This design was run with a modified .lib file in place of the original IHP SG13G2 PDK's. Gate delays, capacitances and power were changed (see the excerpt below), so these are not the results of the original IHP SG13G2. The PDK's .lef, .gds and wire RC files are unchanged.

File: src/rtl/pipeline_pkg.sv
`default_nettype none
// ============================================================================
// Module      : pipeline_pkg
// Description : Shared pipeline word width, default encodings and IF/ID record.
// Revision    : 1.0 - initial release
// ============================================================================
package pipeline_pkg;

    localparam int          c_WORD_WIDTH = 32;
    localparam logic [31:0] c_NOP_INSTR  = 32'h0000_0000;
    localparam logic [31:0] c_RESET_PC   = 32'h0000_0000;

    typedef logic [c_WORD_WIDTH-1:0] word_t;

    typedef struct packed {
        word_t instr;
        word_t pcPlus1;
        logic  valid;
    } ifId_t;

    // A bubble carries the NOP encoding and is never marked as a real instruction.
    function automatic ifId_t makeBubble(input word_t nopInstr);
        ifId_t b;
        b.instr   = nopInstr;
        b.pcPlus1 = '0;
        b.valid   = 1'b0;
        return b;
    endfunction

endpackage
`default_nettype wire

File: src/rtl/etapa_fetch_pc_incrementer.sv
`default_nettype none
// ============================================================================
// Module      : pc_incrementer
// Description : Combinational word-address incrementer, wraps modulo 2^32.
// Revision    : 1.0 - initial release
// ============================================================================
module pc_incrementer
    import pipeline_pkg::*;
(
    input  logic [c_WORD_WIDTH-1:0] pc,
    output logic [c_WORD_WIDTH-1:0] pcPlus1
);

    assign pcPlus1 = pc + c_WORD_WIDTH'(1);

endmodule
`default_nettype wire

File: src/rtl/etapa_fetch.sv
`default_nettype none
// ============================================================================
// Module      : etapa_fetch
// Description : Instruction-fetch stage: PC register, next-PC priority mux and
//               IF/ID pipeline register. Define FETCH_COUNT_EN to add the
//               accepted-fetch counter output fetch_count.
// Revision    : 1.0 - initial release
// ============================================================================
module etapa_fetch
    import pipeline_pkg::*;
#(
    parameter logic [31:0] RESET_PC  = c_RESET_PC,
    parameter logic [31:0] NOP_INSTR = c_NOP_INSTR
)(
    input  logic                    clk,
    input  logic                    rst_n,
    input  logic                    stall,
    input  logic                    redirect,
    input  logic [c_WORD_WIDTH-1:0] redirect_pc,
    output logic [c_WORD_WIDTH-1:0] imem_addr,
    input  logic [c_WORD_WIDTH-1:0] imem_rdata,
    input  logic                    imem_ready,
    output logic [c_WORD_WIDTH-1:0] if_id_instr,
    output logic [c_WORD_WIDTH-1:0] if_id_pc_plus1,
    output logic                    if_id_valid
`ifdef FETCH_COUNT_EN
    ,
    output logic [c_WORD_WIDTH-1:0] fetch_count
`endif
);

    word_t r_pc;
    ifId_t r_ifId;
    word_t w_pcPlus1;
    logic  w_accept;

    pc_incrementer u_pcInc (
        .pc      (r_pc),
        .pcPlus1 (w_pcPlus1)
    );

    // An instruction is accepted only when nothing of higher priority intervenes.
    assign w_accept = !redirect && !stall && imem_ready;

    // Redirect beats stall: whatever ID holds is wrong-path once EX redirects.
    always_ff @(posedge clk or negedge rst_n) begin
        if (!rst_n) begin
            r_pc   <= RESET_PC;
            r_ifId <= makeBubble(NOP_INSTR);
        end else if (redirect) begin
            r_pc   <= redirect_pc;
            r_ifId <= makeBubble(NOP_INSTR);
        end else if (stall) begin
            r_pc   <= r_pc;
            r_ifId <= r_ifId;
        end else if (!imem_ready) begin
            r_pc   <= r_pc;
            r_ifId <= makeBubble(NOP_INSTR);
        end else begin
            r_pc           <= w_pcPlus1;
            r_ifId.instr   <= imem_rdata;
            r_ifId.pcPlus1 <= w_pcPlus1;
            r_ifId.valid   <= 1'b1;
        end
    end

    assign imem_addr      = r_pc;
    assign if_id_instr    = r_ifId.instr;
    assign if_id_pc_plus1 = r_ifId.pcPlus1;
    assign if_id_valid    = r_ifId.valid;

`ifdef FETCH_COUNT_EN
    word_t r_fetchCount;

    always_ff @(posedge clk or negedge rst_n) begin
        if (!rst_n) begin
            r_fetchCount <= '0;
        end else if (w_accept) begin
            r_fetchCount <= r_fetchCount + c_WORD_WIDTH'(1);
        end
    end

    assign fetch_count = r_fetchCount;
`endif

endmodule
`default_nettype wire

File: config.mk
export PLATFORM = ihp-sg13g2
export DESIGN_NAME = etapa_fetch
export DESIGN_NICKNAME = d
export VERILOG_FILES = /design/src/rtl/pipeline_pkg.sv /design/src/rtl/etapa_fetch_pc_incrementer.sv /design/src/rtl/etapa_fetch.sv
export SDC_FILE = /design/constraint.sdc
export NUM_CORES = 1
export LEC_CHECK = 0
export BUFFER_PORTS_ARGS = -buffer_cell sg13g2_buf_2
export CORE_MARGIN = 22
export CORE_UTILIZATION = 45
export CTS_BUF_LIST = sg13g2_buf_8
export CTS_CLUSTER_DIAMETER = 120
export DETAILED_ROUTE_END_ITERATION = 6
export LIB_FILES = /design/modified/sg13g2_stdcell_typ_1p20V_25C.lib
export PLACE_DENSITY = 0.8
export RECOVER_POWER = 50
export SETUP_SLACK_MARGIN = 0.05
export SLEW_MARGIN = 20
export SYNTH_ARGS = -nofsm -noshare
export SYNTH_HDL_FRONTEND = slang
export SYNTH_SLANG_ARGS = --single-unit
File: constraint.sdc
create_clock -name clk -period 1.85 [get_ports clk]
set_input_delay 0.2775 -clock clk [delete_from_list [all_inputs] [get_ports clk]]
set_output_delay 0.2775 -clock clk [all_outputs]
set_load 0.02 [all_outputs]
File: ihp-sg13g2_excerpts/config.mk
# Excerpt of ihp-sg13g2/config.mk
# A value set with ?= is a default, which the design's own settings replace.
export DONT_USE_CELLS += \
sg13g2_lgcp_1 \
sg13g2_sighold \
sg13g2_slgcp_1 \
sg13g2_dfrbp_2
export IO_PLACER_V ?= Metal2
export IO_PLACER_H ?= Metal3
export MIN_ROUTING_LAYER    ?= Metal2
export MAX_ROUTING_LAYER    ?= Metal5
File: ihp-sg13g2_excerpts/tech.lef
# Excerpt of ihp-sg13g2/lef/sg13g2_tech.lef
LAYER Metal1
  TYPE ROUTING ;
  DIRECTION HORIZONTAL ;
  PITCH 0.42 ;
  WIDTH 0.16 ;
END Metal1
LAYER Metal2
  TYPE ROUTING ;
  DIRECTION VERTICAL ;
  PITCH 0.48 ;
  WIDTH 0.20 ;
END Metal2
LAYER Metal3
  TYPE ROUTING ;
  DIRECTION HORIZONTAL ;
  PITCH 0.42 ;
  WIDTH 0.20 ;
END Metal3
LAYER Metal4
  TYPE ROUTING ;
  DIRECTION VERTICAL ;
  PITCH 0.48 ;
  WIDTH 0.20 ;
END Metal4
LAYER Metal5
  TYPE ROUTING ;
  DIRECTION HORIZONTAL ;
  PITCH 0.42 ;
  WIDTH 0.20 ;
END Metal5
# Excerpt of ihp-sg13g2/lef/sg13g2_stdcell.lef
SITE CoreSite
  CLASS CORE ;
  SIZE 0.48 BY 3.78 ;
END CoreSite
File: ihp-sg13g2_excerpts/setRC.tcl
# Excerpt of ihp-sg13g2/setRC.tcl
# Resistance in kohm and capacitance in pF, per um of wire. Final timing uses extracted values instead.
set_layer_rc -layer Metal2 -resistance 2.53519E-03 -capacitance 1.69121E-04
set_layer_rc -layer Metal3 -resistance 1.54329E-03 -capacitance 1.82832E-04
set_layer_rc -layer Metal4 -resistance 6.31424E-04 -capacitance 1.66454E-04
set_layer_rc -layer Metal5 -resistance 6.84051E-04 -capacitance 8.57431E-05
set_wire_rc -signal -resistance 2.07259E-03 -capacitance 1.73072E-04
set_wire_rc -clock -resistance 2.48603E-03 -capacitance 1.44812E-04
File: ihp-sg13g2_excerpts/modified/cells.lib
/* Modified .lib (not the original IHP SG13G2 values) */
/* An excerpt, not the whole library; the values are the modified ones that the flow read. Cells:
   for some kinds of gate, the type with the most total area after synthesis. Some cells of the
   worst setup path after layout are included. Delay tables are given for some arcs of that path,
   cut to the rows and columns near its slews and loads. Further tables are examples, with their
   first few index points only. Other cells, attributes and tables are omitted. */
/* /design/modified/sg13g2_stdcell_typ_1p20V_25C.lib (modified) */
library (sg13g2_stdcell_typ_1p20V_25C) {
  delay_model : table_lookup;
  capacitive_load_unit (1,pf);
  leakage_power_unit : "1pW";
  time_unit : "1ns";
  voltage_unit : "1V";
  input_threshold_pct_fall : 50;
  input_threshold_pct_rise : 50;
  nom_voltage : 1.2;
  output_threshold_pct_fall : 50;
  output_threshold_pct_rise : 50;
  slew_lower_threshold_pct_fall : 20;
  slew_lower_threshold_pct_rise : 20;
  slew_upper_threshold_pct_fall : 80;
  slew_upper_threshold_pct_rise : 80;
  power_lut_template (POWER_7x7ds1) {
    variable_1 : input_transition_time;
    variable_2 : total_output_net_capacitance;
  }
  lu_table_template (TIMING_DELAY_7x7ds1) {
    variable_1 : input_net_transition;
    variable_2 : total_output_net_capacitance;
  }
  power_lut_template (passive_POWER_7x1ds1) {
    variable_1 : input_transition_time;
  }
  cell (sg13g2_a22oi_1) {
    area : 10.8486;
    cell_leakage_power : 201.354;
    pin (Y) {
      direction : "output";
      function : "!((A1*A2)+(B1*B2))";
      timing () {
        related_pin : "A1";
        timing_sense : negative_unate;
        timing_type : combinational;
        cell_rise (TIMING_DELAY_7x7ds1) {
          index_1 ("0.0186, 0.0966, 0.174");
          index_2 ("0.001, 0.0234, 0.039");
          values ( \
            "0.041638, 0.142873, 0.212321", \
            "0.0631616, 0.168519, 0.238253", \
            "0.0759609, 0.189866, 0.260224" \
          );
        }
      }
      internal_power () {
        related_pin : "B2";
        rise_power (POWER_7x7ds1) {
          index_1 ("0.0186, 0.0966");
          index_2 ("0.001, 0.0234, 0.039");
          values ( \
            "0.00346487, 0.00379205, 0.00377626", \
            "0.0031103, 0.00348929, 0.00357019" \
          );
        }
      }
    }
    pin (A1) {
      direction : "input";
      capacitance : 0.00319672;
      rise_capacitance : 0.00317299;
      fall_capacitance : 0.00322045;
    }
    pin (A2) {
      direction : "input";
      capacitance : 0.00318856;
      rise_capacitance : 0.00324147;
      fall_capacitance : 0.00313566;
    }
    pin (B1) {
      direction : "input";
      capacitance : 0.00312901;
      rise_capacitance : 0.0032703;
      fall_capacitance : 0.00298772;
    }
    pin (B2) {
      direction : "input";
      capacitance : 0.00310585;
      rise_capacitance : 0.00317115;
      fall_capacitance : 0.00304056;
    }
  }
  cell (sg13g2_and4_1) {
    area : 14.5152;
    cell_leakage_power : 150.39;
    pin (X) {
      direction : "output";
      function : "(A*B*C*D)";
      timing () {
        related_pin : "C";
        timing_sense : positive_unate;
        timing_type : combinational;
        cell_rise (TIMING_DELAY_7x7ds1) {
          index_1 ("0.0966, 0.174");
          index_2 ("0.0234, 0.039, 0.0648");
          values ( \
            "0.306886, 0.363231, 0.452984", \
            "0.335064, 0.391561, 0.481702" \
          );
        }
      }
    }
    pin (A) {
      direction : "input";
      capacitance : 0.00267784;
      rise_capacitance : 0.00266273;
      fall_capacitance : 0.00269295;
    }
    pin (B) {
      direction : "input";
      capacitance : 0.00282024;
      rise_capacitance : 0.00285919;
      fall_capacitance : 0.00278128;
    }
    pin (C) {
      direction : "input";
      capacitance : 0.00281504;
      rise_capacitance : 0.00286452;
      fall_capacitance : 0.00276557;
    }
    pin (D) {
      direction : "input";
      capacitance : 0.00282404;
      rise_capacitance : 0.00288418;
      fall_capacitance : 0.00276389;
    }
  }
  cell (sg13g2_buf_1) {
    area : 7.2576;
    cell_leakage_power : 84.9441;
    pin (X) {
      direction : "output";
      function : "A";
      timing () {
        related_pin : "A";
        timing_sense : positive_unate;
        timing_type : combinational;
        cell_fall (TIMING_DELAY_7x7ds1) {
          index_1 ("0.0966, 0.174, 0.3294, 0.6408");
          index_2 ("0.0234, 0.039, 0.0648");
          values ( \
            "0.180513, 0.224898, 0.297847", \
            "0.207599, 0.252123, 0.325266", \
            "0.247128, 0.291531, 0.364755", \
            "0.301335, 0.345783, 0.418833" \
          );
        }
      }
    }
    pin (A) {
      direction : "input";
      capacitance : 0.00244446;
      rise_capacitance : 0.00247615;
      fall_capacitance : 0.00241277;
    }
  }
  cell (sg13g2_dfrbpq_1) {
    area : 48.9888;
    cell_leakage_power : 444.149;
    pin (Q) {
      direction : "output";
      function : "IQ";
      timing () {
        related_pin : "CLK";
        timing_sense : non_unate;
        timing_type : rising_edge;
        cell_rise (TIMING_DELAY_7x7ds1) {
          index_1 ("0.0186, 0.0966, 0.174");
          index_2 ("0.0234, 0.039, 0.0648");
          values ( \
            "0.201616, 0.241034, 0.306435", \
            "0.236329, 0.275852, 0.340928", \
            "0.259578, 0.299091, 0.364157" \
          );
        }
      }
    }
    pin (CLK) {
      direction : "input";
      capacitance : 0.00293586;
      rise_capacitance : 0.00314751;
      fall_capacitance : 0.00268893;
      internal_power () {
        rise_power (passive_POWER_7x1ds1) {
          index_1 ("0.0186, 0.0966, 0.174");
          values ( \
            "0.017233, 0.0166304, 0.0166716" \
          );
        }
      }
    }
    pin (D) {
      direction : "input";
      capacitance : 0.0015048;
      rise_capacitance : 0.0014941;
      fall_capacitance : 0.0015155;
    }
    pin (RESET_B) {
      direction : "input";
      capacitance : 0.00539186;
      rise_capacitance : 0.00540239;
      fall_capacitance : 0.00538308;
    }
    ff (IQ,IQN) {
      clear : "RESET_B'";
      clocked_on : "CLK";
      next_state : "D";
    }
  }
  cell (sg13g2_inv_1) {
    area : 5.4432;
    cell_leakage_power : 105.215;
    pin (Y) {
      direction : "output";
      function : "!(A)";
      timing () {
        related_pin : "A";
        timing_sense : negative_unate;
        timing_type : combinational;
        cell_rise (TIMING_DELAY_7x7ds1) {
          index_1 ("0.0186, 0.0966");
          index_2 ("0.001, 0.0234, 0.039");
          values ( \
            "0.013984, 0.0577299, 0.0871332", \
            "0.0270867, 0.0866177, 0.117193" \
          );
        }
      }
    }
    pin (A) {
      direction : "input";
      capacitance : 0.00240866;
      rise_capacitance : 0.00245213;
      fall_capacitance : 0.0023652;
    }
  }
  cell (sg13g2_nand3_1) {
    area : 9.072;
    cell_leakage_power : 104.622;
    pin (Y) {
      direction : "output";
      function : "!(A*B*C)";
      timing () {
        related_pin : "B";
        timing_sense : negative_unate;
        timing_type : combinational;
        cell_fall (TIMING_DELAY_7x7ds1) {
          index_1 ("0.0966, 0.174");
          index_2 ("0.001, 0.0234, 0.039");
          values ( \
            "0.0626477, 0.176221, 0.250063", \
            "0.0761852, 0.201143, 0.276273" \
          );
        }
      }
    }
    pin (A) {
      direction : "input";
      capacitance : 0.00348452;
      rise_capacitance : 0.00352805;
      fall_capacitance : 0.003441;
    }
    pin (B) {
      direction : "input";
      capacitance : 0.00364148;
      rise_capacitance : 0.00376904;
      fall_capacitance : 0.00351392;
    }
    pin (C) {
      direction : "input";
      capacitance : 0.0036048;
      rise_capacitance : 0.0037513;
      fall_capacitance : 0.00345829;
    }
  }
  cell (sg13g2_nor2_1) {
    area : 7.2576;
    cell_leakage_power : 85.4112;
    pin (Y) {
      direction : "output";
      function : "!(A+B)";
      timing () {
        related_pin : "A";
        timing_sense : negative_unate;
        timing_type : combinational;
        cell_rise (TIMING_DELAY_7x7ds1) {
          index_1 ("0.0186, 0.0966");
          index_2 ("0.001, 0.0234");
          values ( \
            "0.0373336, 0.153896", \
            "0.0583934, 0.181596" \
          );
        }
      }
    }
    pin (A) {
      direction : "input";
      capacitance : 0.00346638;
      rise_capacitance : 0.00343389;
      fall_capacitance : 0.00349887;
    }
    pin (B) {
      direction : "input";
      capacitance : 0.00332773;
      rise_capacitance : 0.00341176;
      fall_capacitance : 0.00324369;
    }
  }
  cell (sg13g2_o21ai_1) {
    area : 9.072;
    cell_leakage_power : 197.558;
    pin (Y) {
      direction : "output";
      function : "!((A1+A2)*B1)";
      timing () {
        related_pin : "A1";
        timing_sense : negative_unate;
        timing_type : combinational;
        cell_rise (TIMING_DELAY_7x7ds1) {
          index_1 ("0.174, 0.3294");
          index_2 ("0.001, 0.0234");
          values ( \
            "0.125272, 0.312142", \
            "0.154198, 0.367973" \
          );
        }
      }
      internal_power () {
        related_pin : "B1";
        rise_power (POWER_7x7ds1) {
          index_1 ("0.0186, 0.0966, 0.174");
          index_2 ("0.001, 0.0234, 0.039");
          values ( \
            "0.0017434, 0.00227209, 0.00226424", \
            "0.00158552, 0.00202911, 0.00206923", \
            "0.00173816, 0.0018802, 0.00202057" \
          );
        }
      }
    }
    pin (A1) {
      direction : "input";
      capacitance : 0.00397843;
      rise_capacitance : 0.00408773;
      fall_capacitance : 0.00386913;
    }
    pin (A2) {
      direction : "input";
      capacitance : 0.00394191;
      rise_capacitance : 0.0041625;
      fall_capacitance : 0.00372132;
    }
    pin (B1) {
      direction : "input";
      capacitance : 0.00378736;
      rise_capacitance : 0.00389355;
      fall_capacitance : 0.00368118;
    }
  }
  cell (sg13g2_or4_1) {
    area : 14.5152;
    cell_leakage_power : 106.734;
    pin (X) {
      direction : "output";
      function : "(A+B+C+D)";
      timing () {
        related_pin : "A";
        timing_sense : positive_unate;
        timing_type : combinational;
        cell_rise (TIMING_DELAY_7x7ds1) {
          index_1 ("0.0186, 0.0966, 0.174");
          index_2 ("0.001, 0.0234");
          values ( \
            "0.0466095, 0.0946618", \
            "0.0763347, 0.124281", \
            "0.0968753, 0.145674" \
          );
        }
      }
    }
    pin (A) {
      direction : "input";
      capacitance : 0.0031313;
      rise_capacitance : 0.00314723;
      fall_capacitance : 0.00311536;
    }
    pin (B) {
      direction : "input";
      capacitance : 0.00302155;
      rise_capacitance : 0.00306402;
      fall_capacitance : 0.00297909;
    }
    pin (C) {
      direction : "input";
      capacitance : 0.00298191;
      rise_capacitance : 0.0030436;
      fall_capacitance : 0.00292024;
    }
    pin (D) {
      direction : "input";
      capacitance : 0.00288257;
      rise_capacitance : 0.00300875;
      fall_capacitance : 0.00275639;
    }
  }
  cell (sg13g2_xnor2_1) {
    area : 14.5152;
    cell_leakage_power : 208.401;
    pin (Y) {
      direction : "output";
      function : "!(A^B)";
      timing () {
        related_pin : "A";
        timing_sense : non_unate;
        timing_type : combinational;
        cell_rise (TIMING_DELAY_7x7ds1) {
          index_1 ("0.0186, 0.0966");
          index_2 ("0.001, 0.0234, 0.039");
          values ( \
            "0.0587478, 0.201328, 0.298455", \
            "0.0884928, 0.23607, 0.333589" \
          );
        }
      }
    }
    pin (A) {
      direction : "input";
      capacitance : 0.00640884;
      rise_capacitance : 0.00644668;
      fall_capacitance : 0.006371;
    }
    pin (B) {
      direction : "input";
      capacitance : 0.00580067;
      rise_capacitance : 0.00582496;
      fall_capacitance : 0.00577639;
    }
  }
}
# results with the modified .lib
### Word-level counts from Yosys, hierarchy flattened

Cells that the tools add are included.

| operators by class | value |
|---|---|
| add/sub/neg operators | 1 |
| equal/unequal tests | 1 |
| muxes and demuxes | 6 |
| reductions and logical operators | 2 |

Operators with widths:

| operator | count |
|---|---|
| $mux W65 | 3 |
| $mux W32 | 3 |
| $add A32 B1 Y32 const B | 1 |
| $ne A2 B1 Y1 const B | 1 |
| $reduce_and A2 Y1 | 1 |
| $reduce_bool A2 Y1 | 1 |

| storage, ports and cells | value |
|---|---|
| output and inout port bits | 97 |
| word-level logic and storage cells | 14 |
| input bits | 69 |
| register bits after elaboration | 97 |

### Logic depth before layout (Yosys ltp)

| depth | value |
|---|---|
| depth in word-level cells | 4 |
| gate-level depth with buffers | 8 |
| depth with buffers taken out | 4 |

### Hierarchy

A second synthesis with hierarchy kept.

| unflattened totals | value |
|---|---|
| cells, all modules | 437 |
| area total of the unflattened synthesis | 8742.3 µm² |

By module, submodules not included:

| module | area an instance (µm²) | cells each | sequential area each (µm²) | instances |
|---|---|---|---|---|
| etapa_fetch | 7769.8 | 354 | 4751.9 | 1 |
| pc_incrementer | 972.5 | 83 | 0.0 | 1 |

### Worst setup path after synthesis

No wires, ideal clock.

| timing path | value |
|---|---|
| path kind | register to register |
| start point | register r_pc[16], in the netlist imem_addr[16] |
| end point | register r_pc[27], in the netlist imem_addr[27] |
| slack | 555 ps |
| arrival | 1187 ps |
| clock period less this slack | 1295 ps |
| library setup time | 108 ps |
| required time | 1742 ps |
| path buffers | 3 |
| stages on the path, launching flop included | 8 |
| cell sequence | dfrbpq_1 -> and4_1 -> buf_4 -> and4_1 -> buf_2 -> buf_8 -> nand4_1 -> nand3_1 |

| on the way | value |
|---|---|
| longest elaborated chain between the ends | 4 |

Ends and longest elaborated chain:

| item | line | text |
|---|---|---|
| start: declaration | etapa_fetch.sv:32 | `word_t r_pc;` |
| start signal: assignment | etapa_fetch.sv:51 | `r_pc <= redirect_pc;` |
| start signal: assignment | etapa_fetch.sv:54 | `r_pc <= r_pc;` |
| start signal: assignment | etapa_fetch.sv:57 | `r_pc <= r_pc;` |
| $add A32 B1 Y32 | etapa_fetch_pc_incrementer.sv:14 | `assign pcPlus1 = pc + c_WORD_WIDTH'(1);` |
| $mux W32 | etapa_fetch.sv:56 | `end else if (!imem_ready) begin` |
| $mux W32 | etapa_fetch.sv:53 | `end else if (stall) begin` |
| $mux W32 | etapa_fetch.sv:50 | `end else if (redirect) begin` |

Every way passes these cells. The select of a mux whose other input is x is not followed.
A chain may end at the register's enable or synchronous reset.

### Worst setup path in the final report

| timing path | value |
|---|---|
| start point | register r_pc[15], in the netlist imem_addr[15] |
| end point | register r_ifId (netlist bit if_id_pc_plus1[29]) |

| on the way | value |
|---|---|
| longest elaborated chain between the ends | 4 |

Ends and longest elaborated chain:

| item | line | text |
|---|---|---|
| $add A32 B1 Y32 | etapa_fetch_pc_incrementer.sv:14 |  |
| $mux W65 | etapa_fetch.sv:56 |  |
| $mux W65 | etapa_fetch.sv:53 |  |
| $mux W65 | etapa_fetch.sv:50 |  |
| end signal: assignment | etapa_fetch.sv:52 | `r_ifId <= makeBubble(NOP_INSTR);` |
| end signal: assignment | etapa_fetch.sv:55 | `r_ifId <= r_ifId;` |
| end signal: assignment | etapa_fetch.sv:58 | `r_ifId <= makeBubble(NOP_INSTR);` |
| end: declaration | etapa_fetch.sv:33 | `ifId_t r_ifId;` |

Every way passes these cells. The select of a mux whose other input is x is not followed.

### Cells and area after synthesis, for the excerpt's cell types

Cells by type:

| library cell | count | area (µm²) |
|---|---|---|
| dfrbpq_1 | 97 | 4751.9 |
| a22oi_1 | 52 | 564.1 |
| o21ai_1 | 56 | 508.0 |
| nand3_1 | 51 | 462.7 |
| inv_1 | 59 | 321.1 |
| or4_1 | 22 | 319.3 |
| nor2_1 | 41 | 297.6 |
| xnor2_1 | 20 | 290.3 |
| buf_1 | 34 | 246.8 |
| and4_1 | 3 | 43.5 |
| types not in the excerpt (17) | 161 | 1547.7 |
| all cells | 596 | 9353.1 |

### Worst setup path after layout, arc by arc

Extracted parasitics: loads include the wires, and delays are computed at the effective capacitance, not at the whole load.

| start of the path | value |
|---|---|
| path kind | register to register |
| clock arrival at the launching flip-flop | 0.3093 ns |

Arc by arc:

| library cell | timing arc | transitions | input wire delay (ns) | slew at the input (ns) | output load (pF) | cell delay (ns) | arrival at the output (ns) |
|---|---|---|---|---|---|---|---|
| dfrbpq_1 | CLK to Q | rise to rise | 0.0000 | 0.0424 | 0.0323 | 0.2345 | 0.5438 |
| and4_1 | C to X | rise to rise | 0.0005 | 0.1242 | 0.0370 | 0.3660 | 0.9103 |
| nand4_1 | B to Y | rise to fall | 0.0006 | 0.2056 | 0.0311 | 0.3034 | 1.2144 |
| buf_1 | A to X | fall to fall | 0.0007 | 0.2907 | 0.0432 | 0.2932 | 1.5083 |
| o21ai_1 | A1 to Y | fall to rise | 0.0006 | 0.1778 | 0.0061 | 0.1688 | 1.6777 |
| nand3_1 | B to Y | rise to fall | 0.0001 | 0.1178 | 0.0032 | 0.0779 | 1.7557 |

| end of the path | value |
|---|---|
| arrival | 1.7557 ns |
| required time | 2.0568 ns |
| slack | 0.3011 ns |

# results with the modified .lib
==> impl_metrics.tcl <==
set metrics [dict create \
    status "finished with violations" \
    violations "max-fanout violations" \
    switchingPower_mw 1.01 \
    drt_iter0_drc 416 \
    fp-row-count 37 \
    syn2layout_area_growth_pct 21.3 \
    netlist_area_um2 9360 \
    ys_warn_count 1 \
    die_area_um2 35400 \
    power.total_mw 7.14 \
    slew_headroom_pct 82.5 \
    whs_ns 0.121 \
    grt_pass1_vias 5042 \
    totalWireLength_um 23400 \
    tightest_slew_ns 0.439 \
    wl_metal4_um 1360 \
    routedWlPerCell_um 28.6 \
    holdCritPathClass "input pin to flop" \
    grt_pass1_wl_um 35900 \
    overflow 0 \
    crit_fanout 8 \
    vias 5224 \
    fillers 1168 \
    p_int_mw 6.13 \
    cap_violations 0 \
    drv_fanout 1 \
    ys_seq_area_share_pct 50.8 \
    drc_errors 0 \
    final.setup.tns_ns 0 \
    postRouteAntennaNets 0 \
    layout-drive-gt1-share_pct 17.2 \
    clockRootBuffer "buf_8" \
    cts_buffers 17 \
    synth_ff_type "dfrbpq_1" \
    portBuffers 165 \
    combinationalPowerShare_pct 9.1 \
    synth_cell_types 27 \
    n_tap_cell 0 \
    synthesis.nets 665 \
    worstPathArrival_ns 1.76 \
    dpl.cell_count 788 \
    clock.fmax_mhz 646 \
    post-cts-setup-buffers 0 \
    hold_viol 0 \
    mostFrequentLayoutCells "buf_1, buf_2, dfrbpq_1, inv_1, o21ai_1" \
    fin_nets 876 \
    rsz0062_at_grt "false" \
    coreArea_um2 20100 \
    cts_tree "built" \
    slew_violations 0 \
    p_per_area_nw_per_um2 629 \
    crit_family "simple AND/OR/NAND/NOR gates" \
    clockBufferDepth 2 \
    worstSetupPathType "flop to flop" \
    finalSetupViolations 0 \
    wl_metal3_um 9680 \
    min_period_ns 1.55 \
    crit_chain "and4_1 -> nand4_1 -> buf_1 -> o21ai_1 -> nand3_1" \
    required_ns 2.06 \
    synth-seq-cells 97 \
    clk_latency_ns 0.31 \
    die_h_um 188 \
    crit_buf_inv 1 \
    groute.usage.overall_pct 8.81 \
    finalCritPeriodShare_pct 83.7 \
    syn_area_per_cell_um2 15.7 \
    avgViaCountPerCell 6.37 \
    htree_levels 4 \
    seqPwrFrac_pct 66.3 \
    cts_resized 0 \
    cts.sinks 97 \
    die_x_um 188 \
    cts_hold_buf 0 \
    globalplace.congestion 0.580 \
    final_cells 820 \
    dp_hpwl_um 19100 \
    antenna_found_initial 0 \
    clkTransAtPathRegs_ns 0.04 \
    diodes 0 \
    p_clk_share_pct 24.7 \
    crit_path_end_kind "flop" \
    first_pass_iters 4 \
    finClkSkew_ns 0.00754 \
    start_kind "flop" \
    start_util_pct 46.5 \
    grt_max_degree 17 \
    layout_commonest_cell "buf_1" \
    syn_inst 596 \
    wl_metal2_um 12400 \
    max_stage_delay_ns 0.37 \
    critPathSlowestCell "and4_1" \
    io_pins 166 \
    switching_share_pct 14.2 \
    p_leak_nw 565 \
    ir_drop_mv 12.6 \
]
tightest hold or removal path, delay by kind of cell:
kind / cells / cell delay [ns]
compound gates: 1 / 0.04
buf+inv: 2 / 0.09
per-layer routing:
layer   track usage [%]  share of wire [%]  up-vias
Metal4            0.100                5.8        0
Metal1                -                  -     2593
Metal5                0                  0        -
Metal2             23.7                 53     2402
Metal3             12.7                 41      229
cell usage after synthesis (4+ instances only):
| cell | n | share of area (%) |
|---|---|---|
| a22oi_1 | 52 | 6.0 |
| and2_1 | 4 | 0.39 |
| buf_1 | 34 | 2.6 |
| buf_2 | 11 | 1.1 |
| buf_4 | 8 | 1.2 |
| dfrbpq_1 | 97 | 51 |
| inv_1 | 59 | 3.4 |
| nand2_1 | 54 | 4.2 |
| nand2b_1 | 5 | 0.48 |
| nand3_1 | 51 | 4.9 |
| nand4_1 | 24 | 2.8 |
| nor2_1 | 41 | 3.2 |
| nor3_1 | 31 | 3.0 |
| nor4_1 | 7 | 0.81 |
| o21ai_1 | 56 | 5.4 |
| or4_1 | 22 | 3.4 |
| xnor2_1 | 20 | 3.1 |
final timing paths:
path,from,end,slack [ns],depth (start not counted)
hold reg to reg,if_id_instr[2],if_id_instr[2],0.26,2
max in group asynchronous,rst_n,if_id_pc_plus1[21],0.71,3
setup / recovery,imem_addr[15],if_id_pc_plus1[29],0.30,5
min in group asynchronous,rst_n,if_id_pc_plus1[2],0.35,1
setup reg to reg,imem_addr[15],if_id_pc_plus1[29],0.30,5
hold / removal,imem_rdata[28],if_id_instr[28],0.12,3
cells by family after synthesis:
group	after synthesis	synth area share, %
AOI/OAI and AO/OA	112	12.0
xor gates and xnor gates	22	3.41
buffers and inverters	114	8.88
DFF	97	50.8
and+or+nand+nor	251	24.9
flip-flops by register name, summed over array words and instances (netlist names):
name and count:
if_id_instr 32, if_id_pc_plus1 32, if_id_valid 1, imem_addr 32
power by group through the flow:
stage               Sequential [mW]  Clock [mW]  Combinational (mW)
floorplan                      4.83           0               0.269
global placement               4.78           0               0.653
detailed placement             4.79           0               0.667
CTS                            4.73        1.78               0.668
global route                   4.74        1.86               0.699
finish                         4.73        1.76               0.646
final cells by class:
| cell class | count | area (µm²) | area share [%] |
|---|---|---|---|
| Sequential cell | 97 | 4750 | 41.9 |
| Multi-Input combinational cell | 385 | 3770 | 33.3 |
| Timing Repair Buffer | 247 | 2020 | 17.8 |
| Clock buffer | 17 | 401 | 3.53 |
| Inverter | 59 | 321 | 2.83 |
| Clock inverter | 15 | 81.6 | 0.720 |
stage by stage:
step                      utilization, %  setup slack (ns)  area, µm²
final                               56.3             0.301      11300
after detailed placement            54.4             0.326      11000
after global routing                56.3             0.198      11300
after floorplan                        -             0.555       9360
after CTS                           56.8             0.319      11400
after global placement              54.4             0.379      11000
Power figures use the tool's default switching activity.
